## src/rtl/hazard_scoreboard_ctrl.sv

```systemverilog
// Hazard controller for the five-stage pipeline: forwarding selects, load/branch/MDU
// stalls, stage-M exception flush, MDU busy tracking and saturating stall counters.
module hazard_scoreboard_ctrl #(
  parameter int REG_AW      = 5,
  parameter int MULT_CYCLES = 5,
  parameter int DIV_CYCLES  = 10,
  parameter int PERF_W      = 16
) (
  input  logic              clk,
  input  logic              reset,
  input  logic [REG_AW-1:0] RsD,
  input  logic [REG_AW-1:0] RtD,
  input  logic [1:0]        RsUsageD,
  input  logic [1:0]        RtUsageD,
  input  logic [REG_AW-1:0] RsE,
  input  logic [REG_AW-1:0] RtE,
  input  logic [REG_AW-1:0] RtM,
  input  logic [REG_AW-1:0] RegAddrE,
  input  logic [REG_AW-1:0] RegAddrM,
  input  logic [REG_AW-1:0] RegAddrW,
  input  logic              RegWriteE,
  input  logic              RegWriteM,
  input  logic              RegWriteW,
  input  logic              MemToRegE,
  input  logic              MemToRegM,
  input  logic              MDUUseD,
  input  logic              StartMDUE,
  input  logic              IsDivE,
  input  logic              ExcReqM,
  input  logic              ClearPerf,
  output logic              StallF,
  output logic              StallD,
  output logic              FlushE,
  output logic              FlushD,
  output logic              FlushM,
  output logic              ForwardAD,
  output logic              ForwardBD,
  output logic [1:0]        ForwardAE,
  output logic [1:0]        ForwardBE,
  output logic              ForwardM,
  output logic              MDUBusy,
  output logic [PERF_W-1:0] DataStallCnt,
  output logic [PERF_W-1:0] MDUStallCnt
);

  localparam int BW = $clog2(DIV_CYCLES + 1);

  logic [BW-1:0] busy_cnt;
  logic          data_stall;
  logic          mdu_stall;

  function automatic logic [1:0] fwd_e(input logic [REG_AW-1:0] src);
    if (src != '0 && src == RegAddrM && RegWriteM)      return 2'd1;
    else if (src != '0 && src == RegAddrW && RegWriteW) return 2'd2;
    else                                                return 2'd0;
  endfunction

  // usage 1 only waits on a load in E; usage 2 also waits on any E write or a load in M
  function automatic logic src_stall(input logic [REG_AW-1:0] src, input logic [1:0] usage);
    logic hit_e, hit_m;
    hit_e = (src != '0) && (src == RegAddrE) && RegWriteE;
    hit_m = (src != '0) && (src == RegAddrM) && RegWriteM && MemToRegM;
    case (usage)
      2'd1:    return hit_e && MemToRegE;
      2'd2:    return hit_e || hit_m;
      default: return 1'b0;
    endcase
  endfunction

  always_comb begin
    ForwardAE = fwd_e(RsE);
    ForwardBE = fwd_e(RtE);
    ForwardAD = (RsD != '0) && (RsD == RegAddrM) && RegWriteM;
    ForwardBD = (RtD != '0) && (RtD == RegAddrM) && RegWriteM;
    ForwardM  = (RtM != '0) && (RtM == RegAddrW) && RegWriteW;
  end

  assign MDUBusy    = (busy_cnt != '0);
  assign data_stall = src_stall(RsD, RsUsageD) || src_stall(RtD, RtUsageD);
  assign mdu_stall  = MDUUseD && (StartMDUE || MDUBusy);
  assign StallD     = (data_stall || mdu_stall) && !ExcReqM;
  assign StallF     = StallD;
  assign FlushE     = StallD || ExcReqM;
  assign FlushD     = ExcReqM;
  assign FlushM     = ExcReqM;

  // a start squashed by the exception never loads; a running op keeps counting
  always_ff @(posedge clk or negedge reset) begin
    if (!reset) begin
      busy_cnt <= '0;
    end else if (StartMDUE && !ExcReqM) begin
      busy_cnt <= IsDivE ? BW'(DIV_CYCLES) : BW'(MULT_CYCLES);
    end else if (busy_cnt != '0) begin
      busy_cnt <= busy_cnt - 1'b1;
    end
  end

  always_ff @(posedge clk or negedge reset) begin
    if (!reset) begin
      DataStallCnt <= '0;
      MDUStallCnt  <= '0;
    end else if (ClearPerf) begin
      DataStallCnt <= '0;
      MDUStallCnt  <= '0;
    end else begin
      if (data_stall && StallD && !(&DataStallCnt)) DataStallCnt <= DataStallCnt + 1'b1;
      if (mdu_stall && StallD && !(&MDUStallCnt))   MDUStallCnt  <= MDUStallCnt + 1'b1;
    end
  end

endmodule

```

## config.mk

```make
export PLATFORM = asap7
export DESIGN_NAME = hazard_scoreboard_ctrl
export DESIGN_NICKNAME = d
export VERILOG_FILES = /design/src/rtl/hazard_scoreboard_ctrl.sv
export SDC_FILE = /design/constraint.sdc
export NUM_CORES = 1
export LEC_CHECK = 0
export ABC_AREA = 1
export BUFFER_PORTS_ARGS = -buffer_cell BUFx2_ASAP7_75t_R
export CORE_AREA = 1 1 9.3 17.6
export CORNER = TC
export CTS_CLUSTER_SIZE = 10
export DETAILED_ROUTE_END_ITERATION = 7
export DIE_AREA = 0 0 10.3 18.6
export PLACE_DENSITY = 0.79
export SLEW_MARGIN = 20
export SYNTH_ARGS = -nofsm -noshare
export SYNTH_HDL_FRONTEND = slang
export SYNTH_SLANG_ARGS = --single-unit
```

## constraint.sdc

```tcl
# times in ps, capacitances in fF
create_clock -name clk -period 370 [get_ports clk]
set_input_delay 74 -clock clk [delete_from_list [all_inputs] [get_ports clk]]
set_output_delay 74 -clock clk [all_outputs]
set_load 1 [all_outputs]
```

* After elaboration in Yosys (flattened, before gate mapping)
Index checks and enable logic that the tools add are counted.
Word-level totals: output and inout bits 45, flip-flop bits (word level) 36
Cells by class: mux-type cells 13, add/subtract/negate cells 3, equal/unequal tests 13, reductions and logical operators 49
Operators with widths (count):
- 2-to-1 mux 16 bit | 4
- equality test 5 bit | 9
- adder 16 x 1 -> 16 bit (second input constant) | 2
- AND reduction 16 bit | 2
- logical AND 1 bit | 29
- nonzero test 5 bit | 5
- 2-to-1 mux 4 bit | 3
- 2-to-1 mux 2 bit | 4
- logical OR 1 bit | 6
- nonzero test 2 bit | 3
- equality test 2 x 1 -> 1 bit (second input constant) | 2
- equality test 2 bit (second input constant) | 2
- one-hot mux 1 bit (2 select lines) | 2
- nonzero test 4 bit | 1
- subtractor 4 x 1 -> 4 bit (second input constant) | 1
- zero test 1 bit | 3

* Depth between registers and ports, before layout
Gate-level depths: netlist of run 1.
depth in word-level cells 13, mapped depth 12, gate-level depth less buffers 12

* Least setup slack after synthesis of run 1
No wires, ideal clock.
path type in2out, start input port RtD[2], end output port StallF, arrival time 324.7 ps, path slack -28.7 ps, required time 296.0 ps, stages 12, buffers on the path 3, cell sequence BUFx3 XOR2x2 INVx1 NAND2x1 NOR2x1 NAND2x1 INVx1 OAI21x1 NAND3x1 BUFx2 AO21x1 BUFx2
Between the ends: word-level cells in the longest chain between the ends 9
Ends and longest elaborated chain:
- start: declaration | RTL line 12 | input logic [REG_AW-1:0] RtD,
- equality test 5 bit / nonzero test 5 bit (equally long branches) | RTL line 62, 61
- logical AND 1 bit (3 in series) | RTL line 62 | hit_m = (src != '0) && (src == RegAddrM) && RegWriteM && MemToRegM;
- logical OR 1 bit | RTL line 65 | 2'd2: return hit_e || hit_m;
- one-hot mux 1 bit (2 select lines) * | RTL line 63 | case (usage)
- logical OR 1 bit * | RTL line 79 | assign data_stall = src_stall(RsD, RsUsageD) || src_stall(RtD, RtUsageD);
- logical OR 1 bit * | RTL line 81 | assign StallD = (data_stall || mdu_stall) && !ExcReqM;
- logical AND 1 bit * | RTL line 81
- end: declaration | RTL line 31 | output logic StallF,
Mark *: on every way between the ends. The rest lies on a longest branch, timed or not.

* Worst setup path after layout of run 1
start input port RtD[2], end output port FlushE
Between the ends: word-level cells in the longest chain between the ends 10
Ends and longest elaborated chain:
- equality test 5 bit / nonzero test 5 bit (equally long branches) | RTL line 62, 61
- logical AND 1 bit (3 in series) | RTL line 62
- logical OR 1 bit | RTL line 65
- one-hot mux 1 bit (2 select lines) * | RTL line 63
- logical OR 1 bit * | RTL line 79
- logical OR 1 bit * | RTL line 81
- logical AND 1 bit * | RTL line 81
- logical OR 1 bit * | RTL line 83 | assign FlushE = StallD || ExcReqM;
- end: declaration | RTL line 33 | output logic FlushE,
Marks and branches as above.

==> impl_metrics.csv, run 1 <==
group,metric,value,unit
outcome,outcome,"complete, no violations",
sta,final_max_slew_viol_count,0,
routing,drt_wl_total,1250,µm
floorplan,fp.coreArea,136,µm²
logic_synthesis,syn_area,56.5,µm²
cells_and_area,fin_util,51.7,%
logic_synthesis,ys_seq_elements,36,
global_routing,grt_pass1_vias,4307,
worst_hold_path,min_path_type,"input port to async pin",
global_routing,globalRouteOverflowTotal,0,
sta,hold_violations,0,
logic_synthesis,yosysUniqueCellTypes,31,
routing,route.detailed.drc,0,
routing,vias_per_cell,5.71,
routing,wl_per_cell,1.71,µm
floorplan,ios,101,
worst_setup_path,worst_ep_arrival_time,287,ps
cts,cts_buffer_depth,2,
sta,skew,2.97,ps
placement,dp_hpwl,1110,µm
cts,clk_latency,56,ps
logic_synthesis,synthCells,460,
sta,finalCriticalPeriod,361,ps
cts,htree_levels,2,
cells_and_area,n_antenna_cell,0,
cells_and_area,final_cell_mix,"102 x BUFx2, 72 x INVx1, 67 x NAND2x1, 60 x NOR2x1, 42 x XOR2x2",
worst_setup_path,cp_max_fo,4,
sta,fin_ws,9.24,ps
floorplan,die_h,18.6,µm
sta,period_share,97.5,%
sta,setup_viol_count_final,0,
sta,maxSlewHeadroom,48.4,%
floorplan,die_x,10.3,µm
floorplan,die_area,192,µm²
worst_setup_path,start_kind,"input port",
cells_and_area,layout_commonest_cell,"BUFx2",
cts,clockRootBuffer,"BUFx4",
power_and_ir_drop,powerDensity,4360,mW/mm²
placement,post-place-ws,-11.3,ps
placement,port_buffers,100,
sta,fmaxAchievable,2770,MHz
placement,gp_congestion,0.598,
sta,rsz0062_at_grt,"true",
floorplan,rows,61,
global_routing,grt_pass1_wl,2000,µm
cells_and_area,syn_to_final_growth,24.5,%
power_and_ir_drop,p_leak,51.5,nW
routing,vias,4162,
cells_and_area,fillers,720,
routing,dr.pass1.iters,4,
floorplan,start_util,41.5,%
power_and_ir_drop,peakVddDrop,1670,µV
global_routing,grt_max_degree,37,
cts,cts_made_buffers,5,
worst_setup_path,cp-end-kind,"output port",
cells_and_area,nets,662,
worst_setup_path,worst_ep_required_time,296,ps
cts,clk_pin_slew_worst_paths,21,ps
routing,drtIter0Drc,69,
worst_setup_path,critical_path_class,"input port to output port",
routing,postRouteAntennaNets,0,
logic_synthesis,avgSynthCellArea,0.123,µm²
cells_and_area,drive_gt1_share,37.4,%
job,maxCapViolCount,0,
logic_synthesis,ys_seq_area_share,24.2,%
cts,cts_tree,"done",
cts,clock-sinks,36,
sta,worst_slew_pin_slew,165,ps
global_routing,grt_usage,8.11,%
logic_synthesis,yosysWarnings,1,
[layout make-up]
type                            count  area, µm²  area share, %
Multi-Input combinational cell    329       38.1           54.2
Sequential cell                    36       13.6           19.4
Timing Repair Buffer              119       9.01           12.8
Inverter                           79       3.57           5.08
Tap cell                          122       3.56           5.06
Tie cell                           36       1.57           2.24
Clock buffer                        8      0.831           1.18
[worst paths after layout]
| check | startpoint | endpoint | slack (ps) | cells past startpoint |
|---|---|---|---|---|
| setup / recovery | RtD[2] | FlushE | 9 | 11 |
| hold / removal | reset | busy_cnt[1] | 42 | 1 |
| setup reg to reg | MDUStallCnt[0] | MDUStallCnt[12] | 13 | 10 |
| hold reg to reg | MDUStallCnt[4] | MDUStallCnt[4] | 57 | 1 |
| max in group asynchronous | reset | DataStallCnt[2] | 291 | 1 |
| min in group clk | MDUStallCnt[4] | MDUStallCnt[4] | 57 | 1 |
[synthesized netlist by cell type]
library cell	n	area share [%]
AND2x2	10	1.5
AND3x1	14	2.2
AND4x1	1	0.18
AND5x1	2	0.41
AO21x1	6	0.93
AOI211x1	2	0.62
AOI21x1	23	4.7
AOI22x1	1	0.26
BUFx2	8	1.0
BUFx3	7	1.1
DFFASRHQNx1	36	24
INVx1	75	5.8
INVx2	3	0.31
INVx3	1	0.13
NAND2x1	67	10
NAND2x2	4	1.0
NAND3x1	16	4.5
NAND3x2	2	1.0
NOR2x1	61	9.4
NOR2x2	7	1.8
NOR3x1	6	1.7
NOR3x2	1	0.52
OA211x2	2	0.41
OA21x2	7	1.3
OAI21x1	28	5.8
OR3x1	3	0.46
OR4x1	2	0.36
OR5x1	5	1.0
TIEHIx1	1	0.077
XNOR2x2	17	4.8
XOR2x2	42	12
[worst max-delay path: stages]
cell     delay (ps)
BUFx2            21
BUFx3            23
NOR3x1           16
NAND2x1          15
AND2x2           25
NAND2x1          15
INVx1            12
OAI21x1          15
NAND3x1          17
OR3x1            30
BUFx2            21
[state kept, by name, summed over array words and instances, names as in the netlist]
| name | count |
|---|---|
| MDUStallCnt | 16 |
| busy_cnt | 4 |
| DataStallCnt | 16 |
[report_power, final]
part	internal, mW	switching, mW
Sequential	0.0829	0.00810
Combinational	0.0663	0.0729
Clock	0.0387	0.0374
Total	0.188	0.118
[routing by layer]
| layer | wire, µm | track usage, % |
|---|---|---|
| M7 | 0 | 0 |
| M6 | 0 | 0 |
| M5 | 45 | 2.83 |
| M4 | 108 | 2.87 |
| M3 | 754 | 21.1 |
| M2 | 339 | 11.9 |
[cell families (layout without fill, tap and decap cells)]
group,Yosys count,after routing,synth area share (%)
simple gates,201,201,36.6
buf+inv,94,206,8.36
compound gates,69,69,14.0
xor+xnor,59,59,16.8
flops,36,36,24.2
other cells,1,36,0.0774
[per-stage QoR]
stage               TNS, ps  total power [mW]  area [µm²]  instances  hold slack (ps)
floorplan            -0.329             0.192        58.3        495             52.8
global placement      -26.4             0.224        68.8        714             56.4
detailed placement    -82.0             0.227        68.8        714             57.2
CTS                       0             0.305        69.9        724             43.3
global route          -2.36             0.318        70.3        729             42.6
finish                    0             0.306        70.3        729             42.2
[what timing repair did]
item / in CTS / in global routing
resized for setup: 1 / 2
setup buffers: 2 / 5
endpoints found under the setup margin: 2 / 4
hold buffers: 0 / 0
gates cloned: 0 / 0
pin swaps: 0 / 5
No activity file was read; power rests on OpenSTA's default activity.
==> run 2, diff against run 1 <==
CORE_AREA = 1 1 9.1 17.2   (was 1 1 9.3 17.6)
CTS_CLUSTER_DIAMETER = 8   (was not set)
DIE_AREA = 0 0 10.1 18.2   (was 0 0 10.3 18.6)
PLACE_DENSITY = 0.82   (was 0.79)
==> run 2 against run 1 <==
Net effect:
- power increased by 2.5%
- combinational power barely moved
- count of clock-buffer cells in the layout decreased by 2
- sequential power increased by 0.8%
- worst setup slack lost 1.7 ps
- utilization increased by 3.2 points
- worst hold slack lost 5.8 ps
- cell area is the same
- final cell count is 0.96% lower
- clock power rose by 6.6%
- first-iteration DRC count is 32% lower
- maximum frequency is 0.48% lower
- critical endpoint unchanged
- largest power group unchanged
- highest routed layer unchanged
==> impl_metrics.csv, run 2 (synthesis gave the netlist of run 1 again) <==
group,metric,value,unit
floorplan,ios,101,
worst_setup_path,path_delay_family,"simple AND/OR/NAND/NOR gates",
power_and_ir_drop,combinationalPowerShare,45.0,%
worst_setup_path,reg2regPathDepth,12,
job,maxCapViolCount,0,
worst_setup_path,worst_ep_arrival_time,289,ps
worst_setup_path,path_buf_inv,3,
global_routing,grt_pass1_wl,2040,µm
sta,worst_slew_pin_slew,174,ps
worst_setup_path,reg2reg_slack,18,ps
cts,clockRootBuffer,"BUFx4",
worst_setup_path,crit_slowest_cell,"XOR2x2",
global_routing,grt_usage,8.74,%
routing,drtIter0Drc,47,
routing,vias,4154,
cells_and_area,syn_to_final_growth,24.5,%
cts,clk_pin_slew_worst_paths,24,ps
routing,dr.pass1.iters,3,
global_routing,grt_pass1_vias,4401,
cells_and_area,drive_gt1_share,37.6,%
placement,gp_congestion,0.582,
power_and_ir_drop,p_sw_share,39.9,%
cts,cts_tree,"done",
worst_setup_path,cp_max_fo,4,
routing,wl_m4,119,µm
routing,route.detailed.drc,0,
sta,period_share,98.0,%
worst_setup_path,crit_path_max_incr_delay,40,ps
routing,postRouteAntennaNets,0,
floorplan,die_h,18.2,µm
power_and_ir_drop,p_seq_share,29.2,%
cells_and_area,n_antenna_cell,0,
global_routing,globalRouteOverflowTotal,0,
routing,vias_per_cell,5.75,
sta,final_max_slew_viol_count,0,
routing,wl_m3,761,µm
power_and_ir_drop,clkPwrFrac,25.8,%
placement,dp_hpwl,1120,µm
outcome,outcome,"complete, no violations",
cts,cts_made_buffers,5,
power_and_ir_drop,powerDensity,4470,mW/mm²
worst_setup_path,r2r-start,"MDUStallCnt[0]",
global_routing,grt_max_degree,37,
sta,fmaxAchievable,2760,MHz
cts,clock-sinks,36,
routing,wl_m2,330,µm
placement,placed_cells,709,
power_and_ir_drop,power_switching,0.125,mW
worst_setup_path,start_kind,"input port",
sta,setup_viol_count_final,0,
sta,skew,3.38,ps
floorplan,die_x,10.1,µm
worst_hold_path,min_path_type,"input port to async pin",
cells_and_area,fin_cells,722,
routing,drt_wl_total,1250,µm
floorplan,die_area,184,µm²
cts,clk_latency,57,ps
cells_and_area,final_cell_mix,"96 x BUFx2, 70 x INVx1, 67 x NAND2x1, 60 x NOR2x1, 42 x XOR2x2",
floorplan,fp.coreArea,128,µm²
worst_setup_path,worstPathCellList,"BUFx2 > XOR2x2 > NOR2x1 > AND2x2 > NAND2x1 > INVx1 > OAI21x1 > NAND3x1 > OR3x1 > BUFx3",
floorplan,rows,59,
power_and_ir_drop,p_leak,51.5,nW
floorplan,start_util,44.1,%
cts,htree_levels,2,
worst_setup_path,critical_path_class,"input port to output port",
cts,hold_buffers,0,
worst_setup_path,cp-end-kind,"output port",
sta,fin_setup_tns,0,ps
routing,wl_per_cell,1.73,µm
sta,finalCriticalPeriod,363,ps
cells_and_area,layout_commonest_cell,"BUFx2",
cells_and_area,largest_registers,"DataStallCnt: 16 flops, MDUStallCnt: 16 flops, busy_cnt: 4 flops",
sta,maxSlewHeadroom,45.6,%
cells_and_area,nets,659,
power_and_ir_drop,peakVddDrop,1790,µV
power_and_ir_drop,power.internal,0.189,mW
cts,cts_buffer_depth,2,
worst_setup_path,worst_ep_required_time,296,ps
sta,hold_violations,0,
placement,port_buffers,100,
worst_setup_path,r2r_end,"MDUStallCnt[14]",
run 2: cell types whose count changed in the layout (fill, tap and decap cells not counted), sizes merged:
cell,change
BUF,-5
INV,+2
run 2: worst max-delay path by stage:
stage,to,start,cells after the start
3_5_place_dp,DataStallCnt[1],RsD[4],14
4_1_cts,StallD,busy_cnt[1],7
2_1_floorplan,StallF,RtD[2],12
6_report,FlushE,RtD[3],10
5_1_grt,FlushE,RtD[3],10
3_3_place_gp,FlushE,RtD[0],11
run 2: what timing repair did:
item                                    in CTS  in global routing
endpoints found under the setup margin       2                  3
pin swaps                                    0                  8
setup buffers                                2                  3
resized for setup                            1                 10
run 2: routing by layer:
metal / vias up / track usage [%] / part of all wire (%)
M1: 1673 / - / -
M2: 2227 / 13.2 / 26
M3: 219 / 22.2 / 61
M4: 35 / 3.20 / 9.5
M5: 0 / 3.01 / 3.2
M6: 0 / 0 / 0
M7: - / 0 / 0
run 2: layout make-up:
cell class,instances,area [µm²]
fill,639,57.9
multi-input combinational,329,38.3
sequential,36,13.6
timing repair buffer,116,8.86
inverter,79,3.60
tap,118,3.44
tie,36,1.57
clock buffer,6,0.714
clock inverter,2,0.160
run 2: power groups by stage:
stage | logic [mW] | clock network, mW | registers (mW)
finish | 0.141 | 0.0811 | 0.0917
global route | 0.148 | 0.0845 | 0.0922
CTS | 0.138 | 0.0812 | 0.0911
detailed placement | 0.132 | 0 | 0.0944
global placement | 0.130 | 0 | 0.0939
floorplan | 0.0981 | 0 | 0.0936
run 2: stage by stage:
step | worst slack [ps] | hold WS (ps) | total power [mW] | area [µm²] | utilization, %
floorplan | -0.329 | 52.8 | 0.192 | 58.3 | -
global placement | 6.82 | 56.4 | 0.224 | 68.6 | 53.6
detailed placement | -0.907 | 57.7 | 0.226 | 68.6 | 53.6
CTS | 2.02 | 44.2 | 0.310 | 69.8 | 54.4
global route | -0.412 | 41.6 | 0.325 | 70.3 | 54.9
finish | 7.50 | 36.4 | 0.314 | 70.3 | 54.9
==> run 3, diff against run 2 <==
CAP_MARGIN = 5   (was not set)
PLACE_DENSITY = 0.72   (was 0.82)
RECOVER_POWER = 50   (was not set)
==> run 3 against run 2 <==
Net effect:
- worst hold slack gained 6.8 ps
- clock power barely moved
- utilization shrank 0.080 points
- first-iteration DRC count down 34%
- register-to-register slack about the same
- critical path type unchanged
- clock skew up 0.20 ps
- die area unchanged
- critical path depth is the same
- sequential power shrank 0.9%
- flip-flop and latch count unchanged
==> impl_metrics.csv, run 3 (synthesis gave the netlist of run 1 again) <==
group,metric,value,unit
outcome,outcome,"complete, no violations",
placement,post-place-ws,-0.909,ps
sta,rsz0062_at_grt,"false",
sta,period_share,97.5,%
worst_hold_path,min_path_type,"input port to async pin",
sta,fin_ws,9.34,ps
power_and_ir_drop,peakVddDrop,1510,µV
sta,worst_slew_pin_slew,162,ps
cells_and_area,nets,660,
cts,cts_buffer_depth,2,
cells_and_area,layout_commonest_cell,"BUFx2",
floorplan,die_area,184,µm²
worst_setup_path,worst_ep_arrival_time,287,ps
job,maxCapViolCount,0,
sta,maxSlewHeadroom,49.5,%
power_and_ir_drop,powerDensity,4420,mW/mm²
routing,wl_m2,329,µm
worst_setup_path,critical_path_class,"input port to output port",
sta,setup_viol_count_final,0,
routing,postRouteAntennaNets,0,
routing,wl_m3,715,µm
routing,vias,4111,
floorplan,die_h,18.2,µm
routing,drtIter0Drc,31,
sta,fmaxAchievable,2770,MHz
cells_and_area,final_cell_mix,"100 x BUFx2, 73 x INVx1, 66 x NAND2x1, 59 x NOR2x1, 42 x XOR2x2",
worst_setup_path,cp_max_fo,7,
routing,wl_m4,88,µm
worst_setup_path,critical_path.startpoint,"RtD[1]",
routing,top_layer,"M5",
placement,dp_hpwl,1050,µm
global_routing,grt_usage,8.15,%
worst_setup_path,worst_ep_required_time,296,ps
floorplan,start_util,44.1,%
floorplan,die_x,10.1,µm
worst_setup_path,start_kind,"input port",
cells_and_area,syn_to_final_growth,24.3,%
routing,dr.pass1.iters,3,
routing,wl_per_cell,1.64,µm
sta,skew,3.59,ps
global_routing,grt_pass1_wl,1900,µm
cells_and_area,n_antenna_cell,0,
cells_and_area,fin_cells,722,
sta,final_max_slew_viol_count,0,
cts,clk_latency,56,ps
cts,clk_pin_slew_worst_paths,22,ps
global_routing,grt_max_degree,37,
worst_setup_path,r2r-start,"MDUStallCnt[2]",
sta,finalCriticalPeriod,361,ps
cts,clockRootBuffer,"BUFx4",
global_routing,grt_pass1_vias,4243,
sta,hold_violations,0,
placement,gp_congestion,0.567,
cts,htree_levels,2,
cts,cts_tree,"done",
floorplan,rows,59,
floorplan,fp.coreArea,128,µm²
floorplan,ios,101,
routing,route.detailed.drc,0,
routing,vias_per_cell,5.69,
power_and_ir_drop,p_leak,51.4,nW
routing,drt_wl_total,1180,µm
placement,placed_cells,712,
placement,port_buffers,100,
cts,clock-sinks,36,
cells_and_area,drive_gt1_share,37.3,%
worst_setup_path,cp-end-kind,"output port",
cts,cts_made_buffers,5,
cells_and_area,largest_registers,"DataStallCnt: 16 flops, MDUStallCnt: 16 flops, busy_cnt: 4 flops",
global_routing,globalRouteOverflowTotal,0,
[run 3: cell types whose count changed in the layout (fill, tap and decap cells not counted), moves of 2 or more]
cell,before,now
BUFx2,96,100
BUFx3,18,15
INVx1,70,73
INVx2,8,5
BUFx8,0,2
[run 3: through the flow]
step           hold WS [ps]  total power, mW  util [%]  cell area [µm²]  TNS, ps
2_1_floorplan          52.8            0.192         -             58.3   -0.329
3_3_place_gp           56.4            0.226      53.8             68.9        0
3_5_place_dp           57.8            0.228      53.8             68.9    -2.06
4_1_cts                44.7            0.309      54.5             69.9        0
5_1_grt                46.3            0.321      54.8             70.2        0
6_report               43.2            0.310      54.8             70.2        0
[run 3: area by class of cell]
type,count,area [µm²]
timing repair buffer,117,8.89
clock buffer,7,0.860
inverter,79,3.56
tap,118,3.44
fill,706,58.0
multi-input combinational,329,38.2
sequential,36,13.6
tie,36,1.57
[run 3: path summary, 6_finish.rpt]
kind,to,slack [ps],cells past startpoint
max,StallD,9,10
min,MDUStallCnt[9],43,1
max reg2reg,MDUStallCnt[3],19,10
min reg2reg,MDUStallCnt[4],57,1
max in group asynchronous,busy_cnt[0],291,1
min in group clk,busy_cnt[3],57,3
[run 3: worst max-delay path: stages]
cell and delay (ps):
BUFx2 29, NOR3x1 24, NAND2x1 20, AND2x2 30, NAND2x2 12, INVx1 12, OAI21x1 12, NAND3x1 26
AO21x1 26, BUFx2 21
[run 3: power by group]
part	internal, mW	switching [mW]	leakage [nW]
logic	0.0661	0.0723	45.0
clock network	0.0425	0.0385	1.07
registers	0.0829	0.00806	5.25
[run 3: routing by layer]
metal / GRT usage, % / vias up
M7: 0 / -
M6: 0 / 0
M5: 2.53 / 0
M4: 2.61 / 46
M3: 21.0 / 174
M2: 12.6 / 2216
M1: - / 1675
[run 3: what timing repair did]
action	in CTS	in global routing
gates resized for setup	1	4
setup buffers	1	2
setup endpoints to repair	2	3
hold buffers	0	0
pin swaps	0	2
